## src/rtl/xpto_arb.sv

```systemverilog
// -----------------------------------------------------------------------------
// xpto_arb
// Round-robin controller that shares one xpto datapath between two requesters.
// One operand is accepted at a time, issued to the datapath with a single
// x_is_valid pulse, and the datapath result is returned to the requester
// that supplied the operand.
//
// Optional feature macro: XPTO_ARB_TIMEOUT_EN
//   defined   : WAIT is bounded by TIMEOUT cycles; on expiry a zero result is
//               returned with rsp_err = 1.
//   undefined : WAIT lasts until the datapath answers; rsp_err is tied to 0.
//
// Ports
//   clk, rst                 clock, asynchronous active-high reset
//   req0_x/_valid/_ready     requester 0 operand handshake
//   req1_x/_valid/_ready     requester 1 operand handshake
//   rsp0_y/_valid            requester 0 result, one-cycle valid pulse
//   rsp1_y/_valid            requester 1 result, one-cycle valid pulse
//   rsp_err                  timeout flag, qualified by rspN_valid
//   dp_x, dp_x_is_valid      to the xpto datapath
//   dp_y, dp_y_is_valid      from the xpto datapath
// -----------------------------------------------------------------------------
module xpto_arb #(
    parameter int WIDTH   = 4,
    parameter int TIMEOUT = 15
) (
    input  logic             clk,
    input  logic             rst,
    input  logic [WIDTH-1:0] req0_x,
    input  logic             req0_valid,
    output logic             req0_ready,
    input  logic [WIDTH-1:0] req1_x,
    input  logic             req1_valid,
    output logic             req1_ready,
    output logic [WIDTH-1:0] rsp0_y,
    output logic             rsp0_valid,
    output logic [WIDTH-1:0] rsp1_y,
    output logic             rsp1_valid,
    output logic             rsp_err,
    output logic [WIDTH-1:0] dp_x,
    output logic             dp_x_is_valid,
    input  logic [WIDTH-1:0] dp_y,
    input  logic             dp_y_is_valid
);

    typedef enum logic [1:0] {
        IDLE  = 2'd0,
        ISSUE = 2'd1,
        WAIT  = 2'd2,
        RESP  = 2'd3
    } state_t;

    state_t           state_reg, state_next;
    logic             last_grant_reg;
    logic             grant_reg;
    logic [WIDTH-1:0] x_reg;
    logic [WIDTH-1:0] y_reg;
    logic             win_id;
    logic             accept;
    logic             timed_out;

`ifdef XPTO_ARB_TIMEOUT_EN
    localparam int CW = ($clog2(TIMEOUT + 1) > 4) ? $clog2(TIMEOUT + 1) : 4;

    logic [CW-1:0] cnt_reg;
    logic          err_reg;

    // cnt_reg holds the number of WAIT cycles already spent, so the cycle in
    // which it equals TIMEOUT-1 is the last permitted WAIT cycle.
    assign timed_out = (state_reg == WAIT) && !dp_y_is_valid &&
                       (cnt_reg == CW'(TIMEOUT - 1));

    always_ff @(posedge clk or posedge rst) begin
        if (rst) begin
            cnt_reg <= '0;
            err_reg <= 1'b0;
        end else begin
            if (state_reg == ISSUE) begin
                cnt_reg <= '0;
            end else if (state_reg == WAIT) begin
                cnt_reg <= cnt_reg + 1'b1;
            end
            if (state_reg == WAIT) begin
                if (dp_y_is_valid) begin
                    err_reg <= 1'b0;
                end else if (timed_out) begin
                    err_reg <= 1'b1;
                end
            end
        end
    end

    assign rsp_err = err_reg && (state_reg == RESP);
`else
    assign timed_out = 1'b0;
    assign rsp_err   = 1'b0;
`endif

    // Requester 1 wins when it is the only one asking, or on a tie when
    // requester 0 had the previous grant.
    always_comb begin
        state_next    = state_reg;
        win_id        = req1_valid && (!req0_valid || !last_grant_reg);
        accept        = 1'b0;
        req0_ready    = 1'b0;
        req1_ready    = 1'b0;
        dp_x_is_valid = 1'b0;
        rsp0_valid    = 1'b0;
        rsp1_valid    = 1'b0;
        case (state_reg)
            IDLE: begin
                req0_ready = req0_valid && !win_id;
                req1_ready = win_id;
                accept     = req0_valid || req1_valid;
                if (accept) begin
                    state_next = ISSUE;
                end
            end
            ISSUE: begin
                dp_x_is_valid = 1'b1;
                state_next    = WAIT;
            end
            WAIT: begin
                if (dp_y_is_valid || timed_out) begin
                    state_next = RESP;
                end
            end
            RESP: begin
                rsp0_valid = !grant_reg;
                rsp1_valid = grant_reg;
                state_next = IDLE;
            end
            default: state_next = IDLE;
        endcase
    end

    always_ff @(posedge clk or posedge rst) begin
        if (rst) begin
            state_reg      <= IDLE;
            last_grant_reg <= 1'b1;
            grant_reg      <= 1'b0;
            x_reg          <= '0;
            y_reg          <= '0;
        end else begin
            state_reg <= state_next;
            if (accept) begin
                x_reg          <= win_id ? req1_x : req0_x;
                grant_reg      <= win_id;
                last_grant_reg <= win_id;
            end
            if (state_reg == WAIT && dp_y_is_valid) begin
                y_reg <= dp_y;
            end else if (timed_out) begin
                y_reg <= '0;
            end
        end
    end

    assign dp_x   = x_reg;
    assign rsp0_y = y_reg;
    assign rsp1_y = y_reg;

endmodule

```

## config.mk

```make
export PLATFORM = ihp-sg13g2
export DESIGN_NAME = xpto_arb
export DESIGN_NICKNAME = d
export VERILOG_FILES = /design/src/rtl/xpto_arb.sv
export SDC_FILE = /design/constraint.sdc
export NUM_CORES = 1
export LEC_CHECK = 0
export BUFFER_PORTS_ARGS = -buffer_cell sg13g2_buf_2
export CORE_AREA = 18 18 81 84
export DETAILED_ROUTE_END_ITERATION = 8
export DIE_AREA = 0 0 99 102
export PLACE_DENSITY_LB_ADDON = 0.25
export SLEW_MARGIN = 20
export SYNTH_ARGS = -nofsm -noshare
export SYNTH_HDL_FRONTEND = slang
export SYNTH_SLANG_ARGS = --single-unit
```

## constraint.sdc

```tcl
create_clock -name clk -period 1.4 [get_ports clk]
set_input_delay 0.21 -clock clk [delete_from_list [all_inputs] [get_ports clk]]
set_output_delay 0.21 -clock clk [all_outputs]
set_load 0.01 [all_outputs]
```

==> results of run 1 <==
-- cells in the final DEF, fill, tap and decap left out, drive strengths merged --
cell    instances
and2            1
nor2            3
tielo           1
nand3b          1
nand2b          2
buf            38
nor3            1
inv             2
a22oi           1
dfrbpq         12
a21o            2
o21ai           1
xor2            1
and3            2
nor2b           1
mux2           10
nand2           2
-- critical path, delay by kind of cell (launching register included) --
family	cells	cell delay (ns)
flops	1	0.23
buf+inv	1	0.11
compound gates	1	0.13
simple gates	2	0.22
-- area by class of cell --
cell class | count | share of cell area
repair buffers | 35 | 0.240
inverters | 2 | 0.00832
tie cells | 1 | 0.00555
flip-flops and latches | 12 | 0.449
clock buffers | 3 | 0.0208
multi-input cells | 28 | 0.276
-- per-stage QoR --
| stage | utilization | hold WS, ns |
|---|---|---|
| finish | 0.326 | 0.234 |
| global route | 0.326 | 0.204 |
| CTS | 0.326 | 0.225 |
| detailed placement | 0.319 | 0.301 |
| global placement | 0.319 | 0.304 |
| floorplan | - | 0.283 |
-- power breakdown --
| group | switching [µW] | internal [µW] |
|---|---|---|
| clock network | 66.1 | 42.9 |
| logic | 186 | 263 |
| registers | 73.6 | 699 |
-- final timing paths --
path | startpoint | endpoint | slack, ns | cells past startpoint
setup / recovery | state_reg[1] | req0_ready | 0.35 | 4
hold / removal | dp_y[1] | rsp0_y[1] | 0.23 | 2
setup reg to reg | state_reg[1] | dp_x[3] | 0.47 | 5
hold reg to reg | last_grant_reg | last_grant_reg | 0.32 | 1
max in group asynchronous | rst | dp_x[2] | 0.77 | 3
min in group asynchronous | rst | rsp0_y[3] | 0.34 | 2
-- cell families (layout without fill, tap and decap cells) --
group           Yosys count  after routing
buf+inv                  10             40
simple gates             13             13
mux                      10             10
flops                    12             12
other cells               1              1
compound gates            4              4
xor+xnor                  1              1
-- layer usage --
| metal | up-vias | part of all wire | global-route usage |
|---|---|---|---|
| Metal1 | 235 | - | - |
| Metal2 | 176 | 0.47 | 0.0630 |
| Metal3 | 0 | 0.53 | 0.0613 |
| Metal4 | 0 | 0 | 0 |
| Metal5 | - | 0 | 0 |
==> qor.txt, run 1 <==
Status: finished, final reports clean
Mapped Area: 1030 µm²
Global Route Usage Sum: 0.0312
Worst Hold Class: input pin to register
Share of Yosys cell area claimed by the top area cell type: 0.568
Number of global-route vias before repair: 488
Routed len/inst: 25.7 µm
Post-route DRC: 0
Register area share after synthesis: 0.568
Worst EP required: 1.19 ns
CTS Buffer Depth: 2
Synth Register Bits: 12
Period utilization: 0.751
PortBufs: 33
Post-synth cell types: 19
Fin cells: 81
Worst path cell trace: nor2_1 > o21ai_1 > nor2_1 > buf_2
Fin nets: 100
CTS H-tree lvls: 1
Final worst slack: 0.348 ns
Slowest cell on the critical path: dfrbpq_1
Post-synthesis simple-gate area fraction: 0.116
Metal2 wire length: 990 µm
Design Area, Final: 1310 µm²
Critical path type: register to output pin
Transition time of the tightest slew-check pin: 0.303 ns
Share of cells above drive strength 1: 0.444
Post-CTS setup buffer count: 0
DP Worst Slack: 0.454 ns
Initial antenna violation count: 0
Max-fanout violation count: 0
I/O pins: 35
Mux contribution to synthesized area: 0.175
Warnings, synthesis: 1
Leakage: 0.171 µW
Worst slew margin: 0.879
Clock Latency Late Sink: 0.16 ns
Seq. cell area: 588 µm²
Largest net degree at the start of global routing: 9
Post-synthesis average cell area: 20.3 µm²
Die Wd: 99 µm
Multi-input logic area: 361 µm²
CP most frequent cell: nor2_1
Initial Util: 0.258
Ys flop type: dfrbpq_1
CTS hold repair buffers: 0
CTS buffer count: 3
CTS tree: done
First-pass GRT wire length: 3270 µm
Pwr Density: 1020 nW/µm²
Post-CTS Resized: 0
Final hold vios: 0
CP Max Fanout: 6
CP Capture Type: output pin
Worst-path clk slew: 0.06 ns
Total Power: 1330 µW
Fill cells: 285
First drt pass iteration count: 2
Max frequency: 951 MHz
Clock skew: 0.00336 ns
Routed vias: 411
Core area: 4010 µm²
Dpl cell area: 1280 µm²
N_diodes: 0
Total wire length: 2090 µm
Synth-to-layout area growth: 26.5%
Top post-synthesis cells by count: dfrbpq_1, mux2_1, buf_1
Row count: 17
Post-DP HPWL: 1780 µm
Die ar.: 10,100 µm²
Clock sink total: 12
Final Critical Period: 1.05 ns
Final count of pins violating max slew: 0
Worst path max stage delay: 0.23 ns
DR WL Metal3: 1100 µm
Maximum vdd drop: 2410 µV
Vias/cell: 5.07
Max-cap viol count: 0
Initial DRC Count: 8
Most common cell in the netlist: dfrbpq_1
Inst Count DP: 78
Final Setup Violations: 0
Cells after Synth: 51
Die H: 102 µm
Xor/xnor share of the synthesized area: 0.0140
Synth area leaders: dfrbpq_1, mux2_1, buf_1, a21o_1, and3_1
Leading area contributor after synthesis: dfrbpq_1
Setup TNS: 0 ns
RSZ-0062 raised after global routing: false
Routed wl Metal4: 0 µm
WP data arrival: 0.84 ns
Syn nets: 68
ANT nets after route: 0
Crit path launch type: register
Num tapcells: 0
Final Wtd Congestion: 0.543
Grt total ovfl: 0
Compound-cell area share of the yosys netlist: 0.0438
CTS root buffer: buf_2
Largest family of logic cells by synthesized area: multiplexers
(Power assumes the default switching activity.)
==> run 2, diff against run 1 <==
Settings changed: ABC_AREA set to 1.
Clock period 1.4 ns to 1.1 ns, I/O delays scaled along.
==> qor.txt, run 2 <==
Metal3 Track Usage GR: 0.0491 (-0.0123)
Die H: 102 µm (unchanged)
Cells after Synth: 75 (+47%)
Fin nets: 125 (+25%)
Number of global-route vias before repair: 576 (+18%)
Multi-input logic area: 388 µm² (+7.5%)
CTS hold repair buffers: 0 (unchanged)
Dpl cell area: 1370 µm² (+7.2%)
I/O pins: 35 (unchanged)
Final count of pins violating max slew: 0 (unchanged)
Top post-synthesis cells by count: inv_1, nand2_1, dfrbpq_1
N_diodes: 0 (unchanged)
Pwr Density: 1220 nW/µm² (+20%)
Initial Util: 0.277 (+0.0190)
Post-DP HPWL: 2000 µm (+12%)
Most frequent cells in the layout: buf_2, inv_1, nand2_1
Total wire length: 2320 µm (+11%)
Worst Hold Class: input pin to register
Core area: 4010 µm² (unchanged)
Total Power: 1700 µW (+28%)
Share of Yosys cell area claimed by the top area cell type: 0.529 (-0.0390)
Synth area leaders: dfrbpq_1, nand2_1, nand3_1, inv_1, mux2_1
Leakage: 0.167 µW (-2.7%)
Clock sink total: 12 (unchanged)
Synth Register Bits: 12 (unchanged)
Seq. cell area: 588 µm² (unchanged)
Critical path type: register to output pin
Setup TNS: 0 ns (unchanged)
Largest net degree at the start of global routing: 9 (unchanged)
Fill cells: 277 (-2.8%)
Slowest cell on the critical path: dfrbpq_1
Post-synthesis average cell area: 14.8 µm² (-27%)
Die ar.: 10,100 µm² (unchanged)
Leading area contributor after synthesis: dfrbpq_1
CTS tree: done
Post-CTS Resized: 0 (unchanged)
Warnings, synthesis: 1 (unchanged)
Num tapcells: 0 (unchanged)
Routed len/inst: 21.8 µm (-15%)
Worst EP required: 0.94 ns (-0.25 ns)
Post-synth cell types: 15 (-4)
Status: finished, final reports clean
WP data arrival: 0.74 ns (-0.10 ns)
Period utilization: 0.827
Metal2 Resource Use GR: 0.0893 (+0.0263)
Clock Latency Late Sink: 0.16 ns (about the same)
Global Route Usage Sum: 0.0336 (+0.00240)
Initial antenna violation count: 0 (unchanged)
Max frequency: 1100 MHz
Commonest non-fill, non-tap cell in the layout: buf_2
Clock skew: 0.000856 ns (-0.00250 ns)
CTS buffer count: 3 (unchanged)
RSZ-0062 raised after global routing: false
Syn nets: 92 (+35%)
Initial DRC Count: 11 (+3)
Die Wd: 99 µm (unchanged)
CTS Buffer Depth: 2 (unchanged)
Max-fanout violation count: 0 (unchanged)
Mapped Area: 1110 µm² (+7.4%)
Crit path launch type: register
Transition time of the tightest slew-check pin: 0.280 ns (-0.0224 ns)
Metal4 usage: 0 (unchanged)
Final hold vios: 0 (unchanged)
Ys flop type: dfrbpq_1
First drt pass iteration count: 4 (+2)
Worst path max stage delay: 0.23 ns (about the same)
Grt total ovfl: 0 (unchanged)
First-pass GRT wire length: 3640 µm (+11%)
Share of cells above drive strength 1: 0.368 (-0.0765)
Register area share after synthesis: 0.529 (-0.0390)
GR peak layer: Metal2
Post-CTS setup buffer count: 0 (unchanged)
CP Max Fanout: 6 (unchanged)
Final Setup Violations: 0 (unchanged)
Post-route DRC: 0 (unchanged)
Max-cap viol count: 0 (unchanged)
Row count: 17 (unchanged)
Final Wtd Congestion: 0.518 (-4.7%)
Routed vias: 530 (+29%)
CP Capture Type: output pin
ANT nets after route: 0 (unchanged)
Core Util, Final: 0.349 (+0.0231)
Final Critical Period: 0.909 ns
Worst path cell trace: nor2_2 > nand2_1 > inv_1 > buf_2
CTS root buffer: buf_2
Worst slew margin: 0.888 (+0.00892)
Design Area, Final: 1400 µm² (+7.1%)
Vias/cell: 5.00 (-1.5%)
Worst-path clk slew: 0.06 ns (about the same)
Synth-to-layout area growth: 26.1%
Maximum vdd drop: 3990 µV (+66%)
CTS H-tree lvls: 1 (unchanged)
PortBufs: 33 (unchanged)
==> run 2: through the flow <==
stage | cells | hold slack [ns] | setup WS [ns]
2_1_floorplan | 75 | 0.268 | 0.393
4_1_cts | 106 | 0.180 | 0.178
5_1_grt | 106 | 0.168 | 0.113
6_report | 106 | 0.184 | 0.191
3_5_place_dp | 103 | 0.289 | 0.219
3_3_place_gp | 103 | 0.292 | 0.247
==> run 2: path summary, 6_finish.rpt <==
check                             start            to  slack [ns]  depth (start not counted)
max                        state_reg[1]    req1_ready        0.19                          4
min                           req1_x[3]       dp_x[3]        0.18                          3
max reg2reg                state_reg[0]     rsp0_y[2]        0.24                          3
min reg2reg                     dp_x[0]       dp_x[0]        0.30                          2
max in group asynchronous           rst  state_reg[1]        0.61                          3
min in group asynchronous           rst     rsp0_y[0]        0.30                          2
==> run 2: kinds of logic after synthesis <==
family | share of synthesized area
and+or+nand+nor | 0.230
buffers and inverters | 0.114
DFF | 0.529
AOI/OAI and AO/OA | 0.0408
muxes | 0.0654
xor gates and xnor gates | 0.0131
other | 0.00654
==> run 2: power by group <==
part / switching, µW / total, µW / internal, µW
clock network: 81.7 / 136 / 54.5
registers: 86.3 / 974 / 888
logic: 300 / 595 / 295
==> run 2: area by class of cell <==
type,count,area share
multi-input cells,41,0.277
tie cells,1,0.00518
inverters,15,0.0583
clock buffers,3,0.0194
repair buffers,34,0.220
flip-flops and latches,12,0.420
==> run 2: worst max-delay path, delay by kind of cell, from the launching register on <==
kind,cells,cell delay [ns]
and+or+nand+nor,2,0.23
DFF,1,0.23
buffers and inverters,2,0.12
==> run 2: per-layer routing <==
metal	share of wire	wire, µm
Metal2	0.53	1220
Metal3	0.46	1070
Metal4	0.012	28
Metal5	0	0
==> run 3, diff against run 2 <==
Settings changed: ABC_AREA 1 to 0.
Clock period 1.1 ns to 0.8 ns, I/O delays scaled along.
==> qor.txt, run 3 (synthesized netlist as in run 1, its figures left out) <==
Worst path max stage delay: 0.19 ns (-0.04 ns)
Max-cap viol count: 0 (unchanged)
Final worst slack: -0.0796 ns (-0.270 ns)
Post-route DRC: 0 (unchanged)
Period utilization: 1.10
I/O pins: 35 (unchanged)
Combinational power share: 0.418 (+0.069)
Status: complete, but fails checks
Clock Latency Late Sink: 0.17 ns (about the same)
RSZ-0062 raised after global routing: true
Reg power frac: 0.509 (-0.062)
Routed len/inst: 23.4 µm (+7.3%)
CTS Buffer Depth: 2 (unchanged)
CP Capture Type: output pin
Synth-to-layout area growth: 47.5%
First drt pass iteration count: 2 (-2)
Fill cells: 272 (-1.8%)
PortBufs: 33 (unchanged)
DP Worst Slack: -0.0380 ns (-0.257 ns)
Initial DRC Count: 11 (unchanged)
Final hold vios: 0 (unchanged)
CTS H-tree lvls: 1 (unchanged)
Most frequent cells in the layout: buf_2, mux2_1, dfrbpq_1, buf_1, buf_4
Transition time of the tightest slew-check pin: 0.125 ns (-0.155 ns)
Clock sink total: 12 (unchanged)
Share of cells above drive strength 1: 0.541 (+0.173)
Multi-input logic area: 385 µm² (-0.93%)
Initial antenna violation count: 0 (unchanged)
CTS root buffer: buf_2
Fin cells: 98 (-7.5%)
Num tapcells: 0 (unchanged)
Final count of pins violating max slew: 0 (unchanged)
Seq. cell area: 591 µm² (+0.62%)
Die ar.: 10,100 µm² (unchanged)
CTS buffer count: 3 (unchanged)
Inst Count DP: 83 (-19%)
ANT nets after route: 0 (unchanged)
Worst path cell trace: nand2b_1 > and2_2 > buf_2 > nor2_2 > buf_2
Final Wtd Congestion: 0.557 (+7.5%)
Vias/cell: 4.59 (-8.2%)
Failing checks: negative setup slack
CTS tree: done
Commonest non-fill, non-tap cell in the layout: buf_2
Post-DP HPWL: 1840 µm (-8.4%)
Final Critical Period: 0.880 ns
NetSw: 656 µW (+40%)
Row count: 17 (unchanged)
Clock skew: 0.00708 ns (+0.00622 ns)
Initial Util: 0.258 (-0.0190)
Design Area, Final: 1530 µm² (+8.9%)
Leakage: 0.162 µW (-2.7%)
Dpl cell area: 1330 µm² (-3.0%)
Worst slew margin: 0.950 (+0.0619)
Max frequency: 1140 MHz
First-pass GRT wire length: 3460 µm (-5.1%)
Worst reg-to-reg path cell count: 5 (+2)
DR WL Metal3: 1040 µm (-2.5%)
WP data arrival: 0.76 ns (+0.02 ns)
Grt total ovfl: 0 (unchanged)
Hold Path Depth: 2 (-1)
Maximum vdd drop: 6570 µV (+65%)
Fin nets: 117 (-6.4%)
Slowest cell on the critical path: dfrbpq_1
Routed wl Metal4: 0 µm (-100%)
Worst-path clk slew: 0.07 ns (about the same)
Worst EP required: 0.68 ns (-0.26 ns)
Pwr Density: 1740 nW/µm² (+43%)
Metal2 wire length: 1260 µm (+3.0%)
CP most frequent cell: buf_2
Critical path type: register to output pin
Final Setup Violations: 7 (+7)
Clock power frac: 0.073 (-0.007)
Die H: 102 µm (unchanged)
Routed vias: 450 (-15%)
Global Route Usage Sum: 0.0335 (-0.000104)
Switching Share: 0.247 (-0.0269)
Max-fanout violation count: 0 (unchanged)
Largest net degree at the start of global routing: 9 (unchanged)
CP Max Fanout: 2 (-4)
Number of global-route vias before repair: 497 (-14%)
Total wire length: 2300 µm (-0.78%)
Die Wd: 99 µm (unchanged)
N_diodes: 0 (unchanged)
Internal power: 2000 µW (+61%)
Crit path launch type: register
Core area: 4010 µm² (unchanged)
Setup TNS: -0.276 ns (-0.276 ns)
Worst Hold Class: input pin to register
[run 3: changes by cell type in the layout (fill, tap and decap cells not counted), moves of 4 or more]
cell     before  now
buf_4         0    4
buf_1         0   10
nand3_1      10    0
inv_1        15    2
nand2_1      15    1
mux2_1        4   10
[run 3: what timing repair did]
action	in CTS	in global routing
hold endpoints to repair	0	0
setup buffers	9	3
hold buffers	0	0
pin swaps	3	1
endpoints found under the setup margin	14	9
gates resized for setup	9	8
[run 3: path summary, 6_finish.rpt]
path	end	from	slack, ns
setup / recovery	req0_ready	last_grant_reg	-0.08
hold / removal	rsp0_y[0]	dp_y[0]	0.13
setup reg to reg	dp_x[1]	last_grant_reg	-0.05
hold reg to reg	dp_x[1]	dp_x[1]	0.33
max in group asynchronous	dp_x[2]	rst	0.39
min in group asynchronous	rsp0_y[2]	rst	0.24
[run 3: final cells by class]
class,count,share of cell area
sequential,12,0.388
timing repair buffer,52,0.331
multi-input combinational,28,0.252
clock buffer,3,0.0178
inverter,2,0.00713
tie,1,0.00476
[run 3: worst max-delay path, delay by kind of cell (launching register included)]
kind	cells	cell delay [ns]
buf+inv	2	0.17
simple gates	3	0.24
flops	1	0.19
[run 3: routing by layer]
| layer | GRT usage | share of wire | vias up |
|---|---|---|---|
| Metal1 | - | - | 268 |
| Metal3 | 0.0580 | 0.45 | 0 |
| Metal4 | 0 | 0 | 0 |
| Metal5 | 0 | 0 | - |
| Metal2 | 0.0776 | 0.55 | 182 |
[run 3: power groups by stage]
stage	registers, µW	logic, µW	clock network, µW
5_1_grt	1390	1210	226
3_3_place_gp	1360	875	0
6_report	1350	1110	194
2_1_floorplan	1390	464	0
3_5_place_dp	1360	886	0
4_1_cts	1350	988	199
[run 3: per-stage QoR]
step	total power [µW]	hold WS [ns]	utilization
2_1_floorplan	1850	0.248	-
3_3_place_gp	2230	0.291	0.332
3_5_place_dp	2240	0.293	0.332
4_1_cts	2540	0.132	0.362
5_1_grt	2830	0.119	0.381
6_report	2650	0.133	0.381
